File: config.mk
export PLATFORM = asap7
export DESIGN_NAME = pmod_debounce
export DESIGN_NICKNAME = d
export VERILOG_FILES = /design/src/rtl/pmod_debounce.sv
export SDC_FILE = /design/constraint.sdc
export NUM_CORES = 1
export LEC_CHECK = 0
export BUFFER_PORTS_ARGS = -buffer_cell BUFx3_ASAP7_75t_R
export CORE_ASPECT_RATIO = 2
export CORE_MARGIN = 1
export CORE_UTILIZATION = 60
export CORNER = BC
export DETAILED_ROUTE_END_ITERATION = 8
export GPL_TIMING_DRIVEN = 0
export PLACE_DENSITY = 0.75
export SLEW_MARGIN = 5
export SYNTH_ARGS = -nofsm -noshare
export SYNTH_HDL_FRONTEND = slang
export SYNTH_SLANG_ARGS = --single-unit
export TNS_END_PERCENT = 1
File: constraint.sdc
# times in ps, capacitances in fF
create_clock -name clk -period 500 [get_ports clk]
set_clock_uncertainty 20 [all_clocks]
set_input_delay 150 -clock clk [delete_from_list [all_inputs] [get_ports clk]]
set_output_delay 150 -clock clk [all_outputs]
set_load 1 [all_outputs]
File: src/rtl/pmod_debounce.sv
// Per-bit synchroniser and debouncer for active-low PMOD buttons/switches feeding the adder.
// Define PMOD_PRESS_PULSE_EN to add the per-bit 'press' pulse output on 1->0 transitions.
module pmod_debounce #(
   parameter int WIDTH           = 3,
   parameter int SYNC_STAGES     = 2,
   parameter int DEBOUNCE_CYCLES = 250000
) (
   input  logic             clk,
   input  logic             rst,
   input  logic [WIDTH-1:0] pmod_raw,
   output logic [WIDTH-1:0] pmod_db,
   output logic             changed
`ifdef PMOD_PRESS_PULSE_EN
   ,
   output logic [WIDTH-1:0] press
`endif
);

   localparam int CW = $clog2(DEBOUNCE_CYCLES);
   localparam logic [CW-1:0] CNT_LAST = CW'(DEBOUNCE_CYCLES - 1);

   logic [WIDTH-1:0][SYNC_STAGES-1:0] sync_q;
   logic [WIDTH-1:0]                  s;
   logic [WIDTH-1:0][CW-1:0]          cnt_q;
   logic [WIDTH-1:0][CW-1:0]          cnt_d;
   logic [WIDTH-1:0]                  db_d;

   always_ff @(posedge clk) begin
      if (rst) begin
         sync_q <= '1;
      end else begin
         for (int unsigned i = 0; i < WIDTH; i++) begin
            sync_q[i] <= {sync_q[i][SYNC_STAGES-2:0], pmod_raw[i]};
         end
      end
   end

   always_comb begin
      s = '0;
      for (int unsigned i = 0; i < WIDTH; i++) begin
         s[i] = sync_q[i][SYNC_STAGES-1];
      end
   end

   // A match or an acceptance both return the count to zero, so the counter never exceeds CNT_LAST.
   always_comb begin
      db_d  = pmod_db;
      cnt_d = '0;
      for (int unsigned i = 0; i < WIDTH; i++) begin
         if (s[i] != pmod_db[i]) begin
            if (cnt_q[i] == CNT_LAST) begin
               db_d[i] = s[i];
            end else begin
               cnt_d[i] = cnt_q[i] + CW'(1);
            end
         end
      end
   end

   always_ff @(posedge clk) begin
      if (rst) begin
         cnt_q   <= '0;
         pmod_db <= '1;
         changed <= 1'b0;
      end else begin
         cnt_q   <= cnt_d;
         pmod_db <= db_d;
         changed <= |(db_d ^ pmod_db);
      end
   end

`ifdef PMOD_PRESS_PULSE_EN
   always_ff @(posedge clk) begin
      if (rst) begin
         press <= '0;
      end else begin
         press <= pmod_db & ~db_d;
      end
   end
`endif

endmodule

# [Word-level counts from Yosys, hierarchy flattened]
# Cells that the tools add are included.
[word_totals] ff_bits=64 inputBits=5 word_cells=31
[op_classes] add_sub_neg=3 n_eq_ne=6 n_reduce_logical=4 n_bitwise=4 mux=6
[ops] op="18-bit by 1-bit adder with 18-bit output, second input constant" n=3
[ops] op="18-bit equality test, second input constant" n=3
[ops] op="3-bit OR reduction" n=4
[ops] op="1-bit two-way mux" n=6
[ops] op="1-bit != test" n=3
[ops] op="1-bit inverter" n=3
[ops] op="3-bit XOR" n=1

# [Longest topological paths before layout]
# Gate-level depths: netlist (run 1).
[logic_depth] ltp_word=5 depth_mapped=6 ltp_nobuf=4

# [Worst setup path before layout (run 1)]
# No wires, ideal clock.
[synth_path] path_type="input-to-reg" start="input rst" end="register cnt_q[33] (netlist name)" cell_stages=6 arrival_time_ps=266.8 slack_ps=198.0 n_path_buf=2 required_time_ps=464.8 path_cell_list="BUFx3 INVx2 AND2x2 OA31x2 BUFx3 AND3x2"
[synth_between] elab_chain_len=1
[synth_lines] item="from (decl)" line="9" source="input logic rst,"
[synth_lines] item="3-bit OR reduction (no line)"
[synth_lines] item="to (signal assigned)" line="66" source="cnt_q <= cnt_d;"
[synth_lines] item="to (decl)" line="24" source="logic [WIDTH-1:0][CW-1:0] cnt_q;"
# No other way between the ends.
# A chain may end at the register's enable or synchronous reset.

# [Worst setup path in the final report (run 1)]
[layout_path] start="register pmod_db[2]" end="output pmod_db[2]"
[layout_lines] item="from (decl)" line="11" source="output logic [WIDTH-1:0] pmod_db,"
[layout_lines] item="from (signal assigned)" line="63" source="pmod_db <= '1;"
[layout_lines] item="from (signal assigned)" line="67" source="pmod_db <= db_d;"
# No word-level cell between the ends.

==> key figures, run 1 <==
Run status
  – Outcome: completed

Clocking
  – Postcts setup bufs: 0
  – Later-pin clock latency in the skew report: 45 ps
  – Post_cts resized: 0
  – Clock transition at the registers of the reported paths: 14 ps
  – TritonCTS clock tree: built
  – Clock Sinks: 64
  – Clock Tree Buf Depth: 2
  – Clock Root Buffer: BUFx4
  – H-tree Lvls: 3
  – Hold buffers post-CTS: 0
  – Total CTS buffers: 9

Floorplanning
  – Die area: 117 um^2
  – Core box area: 74.1 um^2
  – Boundary pin count: 9
  – DIE HEIGHT: 14.3 um
  – Initial Util: 61.5%
  – Rows: 45
  – Die Width: 8.16 um

Power and ir drop
  – Switching power: 0.0672 mW
  – Tot Pwr: 0.333 mW
  – Switch share: 20.2%
  – Pwr Density: 6620 nW/um^2
  – Max VDD drop: 1.56 mV
  – Clock share of power: 39.5%
  – Int Power: 0.266 mW
  – Sequential share of power: 58.5%
  – Combinational power share: 2.0%
  – Leakage: 29.6 nW

Synth
  – Top-area cell type share of the netlist area: 40.9%
  – Yosys warns: 1
  – Post-synth cell types: 33
  – Primary FF master, synth: DFFHQNx1
  – Avg Cell Area, Syn: 0.140 um^2
  – Mapped Cells: 326
  – Cell with the most instances after synthesis: DFFHQNx1
  – Synthesized area: 45.6 um^2
  – Synth top area cells: DFFHQNx1 (41%), AND3x1 (5.8%), OR4x1 (4.7%)
  – Register area share after synthesis: 40.9%
  – Asr flop ratio synth: 0%
  – Commonest cells post-synth: DFFHQNx1 (64), AND3x1 (30), INVx1 (29)
  – Synthesized flop and latch total: 64
  – Yosys top cell by area: DFFHQNx1
  – Syn Nets: 331

Setup path
  – CP max-delay cell: DFFHQNx1
  – Cell family with most CP delay: flip-flops
  – Crit path kind: reg -> out
  – CP max FO: 2
  – Crit end category: output port
  – Worst Path Required: 330 ps
  – Crit start category: flop
  – Slowest stage delay, CP: 41 ps
  – Buf/Inv on CP: 2
  – Crit path arrival time: 114 ps
  – CP Cell Sequence: INVx1, BUFx3

Cells and area
  – Antenna cells: 0
  – Layout fillers: 387
  – Final instance area: 50.3 um^2
  – Area growth, synth to finish: 10.4%
  – Fraction of layout cells with a size suffix above 1: 27.1%
  – Multi-input gate area: 24.4 um^2
  – Reg area: 18.7 um^2
  – Fin nets: 349

Timing
  – Final Critical Period: 284 ps
  – Worst-Margin Slew: 44.3 ps
  – Final period utilization: 56.8%
  – RSZ-0062 raised after global routing: false
  – Final hold vios: 0
  – Worst rel slew slack: 86.2%
  – Total negative slack: 0 ps
  – Final WS setup: 216 ps
  – Setup violators final: 0
  – Max-slew violations: 0
  – Max Clk Rate: 3520 MHz

Global route
  – Total gr overflow: 0
  – Largest net degree at the start of global routing: 11
  – First-pass GRT wire length: 1.20 mm
  – GRT Util Overall: 7.95%
  – Vias in the first global route: 2,767

Flow run
  – Max Cap Viol: 0

Placed design
  – Placer Congestion: 0.545
  – DP Wirelength: 523 um
  – Placed cell area: 48.8 um^2
  – PortBufs: 7
  – Post-place setup slack: 185 ps

Min path
  – Worst hold-check path type: reg -> reg

Detailed routing
  – Post-DRT Antenna Nets: 0
  – Final WL: 693 um
  – Via density: 6.54
  – Residual DRC count: 0
  – Iter 0 DRT Violations: 52
  – Drt wl/cell: 1.59 um
  – First-pass DRT Iterations: 3
  – Via count: 2,860
[sequential cells by signal, indices dropped and copies added, names as in the netlist]
name and count:
changed 1, pmod_db 3, s 3, sync_q 3, cnt_q 54
[worst reg2reg max path, delay by kind of cell, from the launching register on]
kind	cells	stage delay, ps
simple gates	3	84
buf+inv	1	18
xor+xnor	1	29
flops	1	51
[layout make-up]
cell class / instances / area share (%)
Timing Repair Buffer: 7 / 1.22
Sequential cell: 64 / 37.1
Clock buffer: 14 / 2.96
Tap cell: 90 / 5.22
Buffer: 12 / 2.38
Inverter: 30 / 2.64
Multi-Input combinational cell: 220 / 48.5
[power groups by stage]
| stage | registers, mW | logic, mW | clock network [mW] |
|---|---|---|---|
| floorplan | 0.201 | 0.00544 | 0 |
| global placement | 0.201 | 0.00669 | 0 |
| detailed placement | 0.201 | 0.00674 | 0 |
| CTS | 0.195 | 0.00676 | 0.133 |
| global route | 0.194 | 0.00701 | 0.139 |
| finish | 0.195 | 0.00673 | 0.131 |
[kinds of logic after synthesis]
logic type | synth area share (%)
and+or+nand+nor | 34.3
DFF | 40.9
xor gates and xnor gates | 4.57
AOI/OAI and AO/OA | 14.7
buffers and inverters | 5.53
[placed cells by master, fill, tap and decap left out, types with 9 or more instances in the layout]
cell and count:
OR4x1 21, AND4x1 12, NOR2x1 15, OR3x1 21, BUFx3 14, NAND2x1 21
AND2x2 10, DFFHQNx1 64, OAI21x1 16, BUFx4 9, AND3x1 30, INVx1 29
OR2x2 11
[per-layer routing]
metal / vias to the layer above / global-route usage, % / wire length [um]
M1: 1193 / - / -
M7: - / 0 / 0
M5: 0 / 2.90 / 15
M4: 13 / 3.02 / 33
M6: 0 / 0 / 0
M2: 1581 / 14.8 / 246
M3: 73 / 17.8 / 397
[worst paths after layout]
kind                         start              endpoint  slack (ps)  cells past startpoint
max          pmod_db[2]$_SDFF_PP1_            pmod_db[2]         216                      2
min           sync_q[0]$_SDFF_PP1_       s[0]$_SDFF_PP1_          10                      1
max reg2reg   cnt_q[18]$_SDFF_PP0_  cnt_q[29]$_SDFF_PP0_         291                      5
min reg2reg   sync_q[0]$_SDFF_PP1_       s[0]$_SDFF_PP1_          10                      1
[metrics by stage]
step	std cells	utilization (%)	hold WS (ps)
final	437	67.8	9.66
after detailed placement	423	65.8	10.6
after global routing	437	67.8	11.3
after global placement	423	65.8	10.5
after floorplan	326	-	10.4
after CTS	437	67.8	9.71
(Power assumes the default switching activity.)
==> inputs of run 2 (changes only) <==
--- a/config.mk
+++ b/config.mk
@@ -5,6 +5,7 @@
 export SDC_FILE = /design/constraint.sdc
 export NUM_CORES = 1
 export LEC_CHECK = 0
+export ABC_AREA = 1
 export BUFFER_PORTS_ARGS = -buffer_cell BUFx3_ASAP7_75t_R
 export CORE_ASPECT_RATIO = 2
 export CORE_MARGIN = 1
==> constraint.sdc (replaced) <==
# times in ps, capacitances in fF
create_clock -name clk -period 280 [get_ports clk]
set_clock_uncertainty 20 [all_clocks]
set_input_delay 84 -clock clk [delete_from_list [all_inputs] [get_ports clk]]
set_output_delay 84 -clock clk [all_outputs]
set_load 1 [all_outputs]
==> run 2 against run 1 <==
Via count is 10% lower. Flip-flop and latch count stayed put. Clock power is 110% higher. Critical endpoint is now pmod_db[1].
==> key figures, run 2 <==
Setup path
  – Crit path kind: reg -> out
  – CP startpoint: pmod_db[1]$_SDFF_PP1_
  – CP max-delay cell: DFFHQNx1
  – Cell family with most CP delay: flip-flops
  – Reg-to-reg startpoint: cnt_q[10]$_SDFF_PP0_
  – Worst Path Required: 176 ps
  – Crit start category: flop
  – CP Cell Sequence: INVx1, BUFx3
  – Slowest stage delay, CP: 40 ps
  – Buf/Inv on CP: 2
  – Crit path arrival time: 116 ps
  – CP max FO: 3
  – Crit end category: output port

Timing
  – Final hold vios: 0
  – Setup violators final: 0
  – Final Critical Period: 220 ps
  – Worst rel slew slack: 84.6%
  – Total negative slack: 0 ps
  – Final period utilization: 78.7%
  – Max Clk Rate: 4540 MHz
  – Max-slew violations: 0
  – RSZ-0062 raised after global routing: false
  – Worst-Margin Slew: 49.2 ps
  – Hold WS: 9.12 ps

Run status
  – Outcome: completed

Floorplanning
  – Die area: 123 um^2
  – Boundary pin count: 9
  – Rows: 46
  – Core box area: 78.5 um^2
  – Die Width: 8.37 um
  – DIE HEIGHT: 14.7 um
  – Initial Util: 62.1%

Global route
  – Total gr overflow: 0
  – GRT Util Overall: 7.34%
  – Vias in the first global route: 2,765
  – First-pass GRT wire length: 1.13 mm
  – Largest net degree at the start of global routing: 11

Clocking
  – Postcts setup bufs: 0
  – Hold buffers post-CTS: 0
  – Total CTS buffers: 9
  – Later-pin clock latency in the skew report: 46 ps
  – Clock Tree Buf Depth: 2
  – H-tree Lvls: 3
  – Post_cts resized: 0
  – Clock Root Buffer: BUFx4
  – TritonCTS clock tree: built
  – Clock transition at the registers of the reported paths: 15 ps
  – Clock Sinks: 64

Synth
  – Synthesized flop and latch total: 64
  – Primary FF master, synth: DFFHQNx1
  – Register area share after synthesis: 38.3%
  – Commonest cells post-synth: DFFHQNx1 (64), INVx1 (48), NOR2x1 (47)
  – Synth top area cells: DFFHQNx1 (38%), NOR2x1 (8.4%), NAND2x1 (8.3%)
  – Synthesized area: 48.7 um^2
  – Syn Nets: 368
  – Top-area cell type share of the netlist area: 38.3%
  – Mapped Cells: 363
  – Post-synth cell types: 27
  – Cell with the most instances after synthesis: DFFHQNx1
  – Asr flop ratio synth: 0%
  – Yosys warns: 1
  – Avg Cell Area, Syn: 0.134 um^2
  – Yosys top cell by area: DFFHQNx1

Cells and area
  – Commonest cells after routing, fill and taps aside: DFFHQNx1 (64), INVx1 (48), NOR2x1 (47), NAND2x1 (46), AND2x2 (27)
  – Final Util: 68.7%
  – Most common cell after layout, fill and taps aside: DFFHQNx1
  – Fin nets: 386
  – Reg area: 18.7 um^2
  – Area growth, synth to finish: 10.5%
  – Multi-input gate area: 26.9 um^2
  – Layout fillers: 453
  – Largest Register: cnt_q
  – Fraction of layout cells with a size suffix above 1: 30.6%
  – Antenna cells: 0
  – Largest register FFs: 54

Min path
  – HP Start: sync_q[0]$_SDFF_PP1_
  – Worst hold-check path type: reg -> reg

Flow run
  – Max Cap Viol: 0

Power and ir drop
  – Leakage: 32.4 nW
  – Tot Pwr: 0.634 mW
  – Pwr Density: 11,800 nW/um^2
  – Max VDD drop: 2.54 mV

Detailed routing
  – Via density: 5.38
  – First-pass DRT Iterations: 2
  – Post-DRT Antenna Nets: 0
  – Via count: 2,571
  – Residual DRC count: 0
  – Iter 0 DRT Violations: 49
  – Drt wl/cell: 1.31 um
  – Final WL: 625 um

Placed design
  – PortBufs: 7
  – Placer Congestion: 0.551
  – DP Wirelength: 501 um
run 2: area by class of cell:
class / count / share of cell area (%)
timing repair buffer: 7 / 1.14
clock buffer: 15 / 3.27
clock inverter: 1 / 0.135
buffer: 5 / 1.35
multi-input combinational: 241 / 49.9
sequential: 64 / 34.6
inverter: 53 / 4.55
tap: 92 / 4.98
run 2: path summary, 6_finish.rpt:
| path | endpoint | slack, ps | cells after the start |
|---|---|---|---|
| worst max-delay path | pmod_db[1] | 60 | 2 |
| worst min-delay path | s[0]$_SDFF_PP1_ | 9 | 1 |
| worst max register to register | cnt_q[2]$_SDFF_PP0_ | 64 | 8 |
| worst min register to register | s[0]$_SDFF_PP1_ | 9 | 1 |
run 2: logic make-up after synthesis:
| kind of cell | after synthesis | share of synthesized area [%] |
|---|---|---|
| simple gates | 190 | 42.0 |
| flops | 64 | 38.3 |
| xor+xnor | 16 | 5.26 |
| compound gates | 35 | 7.90 |
| buf+inv | 58 | 6.52 |
run 2: metal layers:
metal	vias to the layer above	GRT usage (%)	routed length, um
M1	1161	-	-
M2	1362	12.3	211
M3	30	17.6	377
M4	18	2.00	19
M5	0	3.21	17
M6	0	0	0
M7	-	0	0
run 2: power breakdown:
part	internal, mW	total, mW	switching (mW)
sequential	0.345	0.347	0.00162
clock	0.152	0.273	0.121
combinational	0.00624	0.0142	0.00792
total	0.504	0.634	0.130
run 2: stage by stage:
step / cell area, um^2 / worst slack, ps / cells
after global placement: 52.0 / 37.8 / 462
after CTS: 53.9 / 57.6 / 478
final: 53.9 / 59.7 / 478
after floorplan: 48.7 / 47.1 / 363
after detailed placement: 52.0 / 37.1 / 462
after global routing: 53.9 / 54.2 / 478
==> inputs of run 3 (changes only) <==
--- a/config.mk
+++ b/config.mk
@@ -5,15 +5,15 @@
 export SDC_FILE = /design/constraint.sdc
 export NUM_CORES = 1
 export LEC_CHECK = 0
-export ABC_AREA = 1
+export ABC_AREA = 0
 export BUFFER_PORTS_ARGS = -buffer_cell BUFx3_ASAP7_75t_R
 export CORE_ASPECT_RATIO = 2
 export CORE_MARGIN = 1
-export CORE_UTILIZATION = 60
+export CORE_UTILIZATION = 56
 export CORNER = BC
 export DETAILED_ROUTE_END_ITERATION = 8
 export GPL_TIMING_DRIVEN = 0
-export PLACE_DENSITY = 0.75
+export PLACE_DENSITY = 0.74
 export SLEW_MARGIN = 5
 export SYNTH_ARGS = -nofsm -noshare
 export SYNTH_HDL_FRONTEND = slang
==> constraint.sdc (replaced) <==
# times in ps, capacitances in fF
create_clock -name clk -period 180 [get_ports clk]
set_clock_uncertainty 20 [all_clocks]
set_input_delay 54 -clock clk [delete_from_list [all_inputs] [get_ports clk]]
set_output_delay 54 -clock clk [all_outputs]
set_load 1 [all_outputs]
==> run 3 against run 2 <==
The run now ends with setup timing unresolved. Sequential share of layout area shrank 0.43 points. Register-to-register slack worse by 75 ps. Worst setup slack lost 70 ps. Routed wire length grew 20%. Power rose by 56%. Clock power up 56%. Count of clock-buffer cells in the layout did not move. Cell count grew 0.63%. First-iteration DRC count did not move. Largest cell class unchanged. Highest routed layer unchanged.
==> key figures, run 3 (synthesis results as in run 1) <==
Global route
  – GRT Util Overall: 8.19%
  – Vias in the first global route: 3,053
  – First-pass GRT wire length: 1.28 mm
  – Largest net degree at the start of global routing: 11
  – Total gr overflow: 0

Setup path
  – Flop2flop setup slack: -11 ps
  – Crit start category: flop
  – CP Cell Sequence: OR4x2, BUFx3, NOR3x1, AND4x1, OA21x2
  – Worst Path Required: 198 ps
  – Crit end category: flop
  – Reg-to-reg startpoint: cnt_q[6]$_SDFF_PP0_
  – Crit path arrival time: 209 ps
  – Slowest stage delay, CP: 48 ps
  – CP max FO: 5
  – Crit path kind: reg -> reg
  – CP max-delay cell: DFFHQNx1
  – Critical R2R Capture: cnt_q[17]$_SDFF_PP0_
  – R2R cell count: 5

Min path
  – Worst hold-check path type: in -> reg
  – Cell depth of the worst hold path: 2
  – HP Start: rst
  – Worst hold endpoint: pmod_db[2]$_SDFF_PP1_

Timing
  – Worst-Margin Slew: 44.8 ps
  – Hold WS: 6.61 ps
  – Setup violators final: 38
  – Final Critical Period: 191 ps
  – Final hold vios: 0
  – Max-slew violations: 0
  – Final period utilization: 106%
  – Worst rel slew slack: 86.0%
  – RSZ-0062 raised after global routing: true
  – Final WS setup: -10.6 ps
  – Max Clk Rate: 5250 MHz

Floorplanning
  – Boundary pin count: 9
  – Die Width: 8.38 um
  – Rows: 46
  – Initial Util: 58.1%
  – Die area: 124 um^2
  – Core box area: 78.5 um^2
  – DIE HEIGHT: 14.8 um

Detailed routing
  – Via density: 6.30
  – First-pass DRT Iterations: 4
  – Post-DRT Antenna Nets: 0
  – Residual DRC count: 0
  – Drt wl/cell: 1.55 um
  – Iter 0 DRT Violations: 49
  – Via count: 3,029
  – M3 wire len: 446 um
  – Final WL: 747 um
  – M2 wire length: 257 um
  – M4 WL post-DR: 27 um

Cells and area
  – Final instance area: 55.1 um^2
  – Largest register FFs: 54
  – Layout fillers: 402
  – Commonest cells after routing, fill and taps aside: DFFHQNx1 (52), BUFx3 (45), AND3x1 (30), INVx1 (28), NAND2x1 (21)
  – Fraction of layout cells with a size suffix above 1: 39.8%
  – Antenna cells: 0
  – Fin nets: 389
  – Most common cell after layout, fill and taps aside: DFFHQNx1
  – Largest Register: cnt_q
  – Final cell count without fillers: 481
  – Area growth, synth to finish: 20.8%

Clocking
  – TritonCTS clock tree: built
  – Clock Tree Buf Depth: 2
  – Clock Root Buffer: BUFx4
  – Total CTS buffers: 9
  – Later-pin clock latency in the skew report: 46 ps
  – Clock transition at the registers of the reported paths: 15 ps
  – Clock Sinks: 64
  – H-tree Lvls: 3

Flow run
  – Max Cap Viol: 0

Run status
  – Outcome: finished, violations left
  – Failing checks: setup timing

Placed design
  – PortBufs: 7
  – Post-place setup slack: -31.4 ps
  – Placer Congestion: 0.540
  – Placed cell area: 49.1 um^2
  – DP Wirelength: 514 um
  – Placed insts: 425

Power and ir drop
  – Pwr Density: 18,000 nW/um^2
  – Max VDD drop: 3.71 mV
  – Leakage: 37.5 nW
  – Tot Pwr: 0.988 mW
-- run 3: critical path: cells and delay by family, from the launching register on --
family / cells / cell delay (ps)
simple gates: 3 / 82
flops: 1 / 48
buf+inv: 1 / 17
compound gates: 1 / 15
-- run 3: what timing repair did --
action / 4_1_cts / 5_1_grt
setup buffers: 37 / 0
gates resized for setup: 19 / 3
setup endpoints to repair: 47 / 47
pin swaps: 35 / 5
endpoints found under the hold margin: 3 / 0
hold buffers: 3 / 0
-- run 3: how the worst max path moves through the flow --
| stage | start | end | slack [ps] | cells past startpoint |
|---|---|---|---|---|
| finish | cnt_q[6]$_SDFF_PP0_ | cnt_q[17]$_SDFF_PP0_ | -11 | 5 |
| global route | cnt_q[18]$_SDFF_PP0_ | cnt_q[33]$_SDFF_PP0_ | -14 | 6 |
| CTS | cnt_q[44]$_SDFF_PP0_ | changed$_SDFF_PP0_ | -10 | 5 |
| detailed placement | rst | cnt_q[33]$_SDFF_PP0_ | -31 | 6 |
| global placement | rst | cnt_q[33]$_SDFF_PP0_ | -31 | 6 |
| floorplan | cnt_q[18]$_SDFF_PP0_ | cnt_q[29]$_SDFF_PP0_ | -19 | 5 |
-- run 3: where the power goes --
part / switching, mW / total (mW) / internal [mW] / leakage [nW]
logic: 0.0117 / 0.0240 / 0.0123 / 25.2
registers: 0.00172 / 0.539 / 0.538 / 10.8
clock network: 0.188 / 0.425 / 0.237 / 1.45
total: 0.202 / 0.988 / 0.787 / 37.5
-- run 3: stage by stage --
stage	utilization (%)	setup TNS, ps
after floorplan	-	-576
after global placement	62.5	-986
after detailed placement	62.5	-1000
after CTS	70.0	-196
after global routing	70.2	-382
final	70.2	-221
-- run 3: cell type report --
| cell class | instances | area, um^2 | share of cell area (%) |
|---|---|---|---|
| timing repair buffer | 47 | 4.13 | 7.49 |
| clock buffer | 15 | 1.76 | 3.20 |
| inverter | 30 | 1.37 | 2.49 |
| sequential | 64 | 18.8 | 34.2 |
| tap | 92 | 2.68 | 4.87 |
| clock inverter | 1 | 0.0729 | 0.132 |
| buffer | 12 | 1.49 | 2.70 |
| multi-input combinational | 220 | 24.7 | 44.9 |
-- run 3: routing by layer --
metal,up-vias,global-route usage [%],share of wire [%]
M7,-,0,0
M6,0,0,0
M5,0,2.98,2.0
M4,16,2.17,3.6
M3,74,19.8,60
M2,1665,14.2,34
M1,1274,-,-
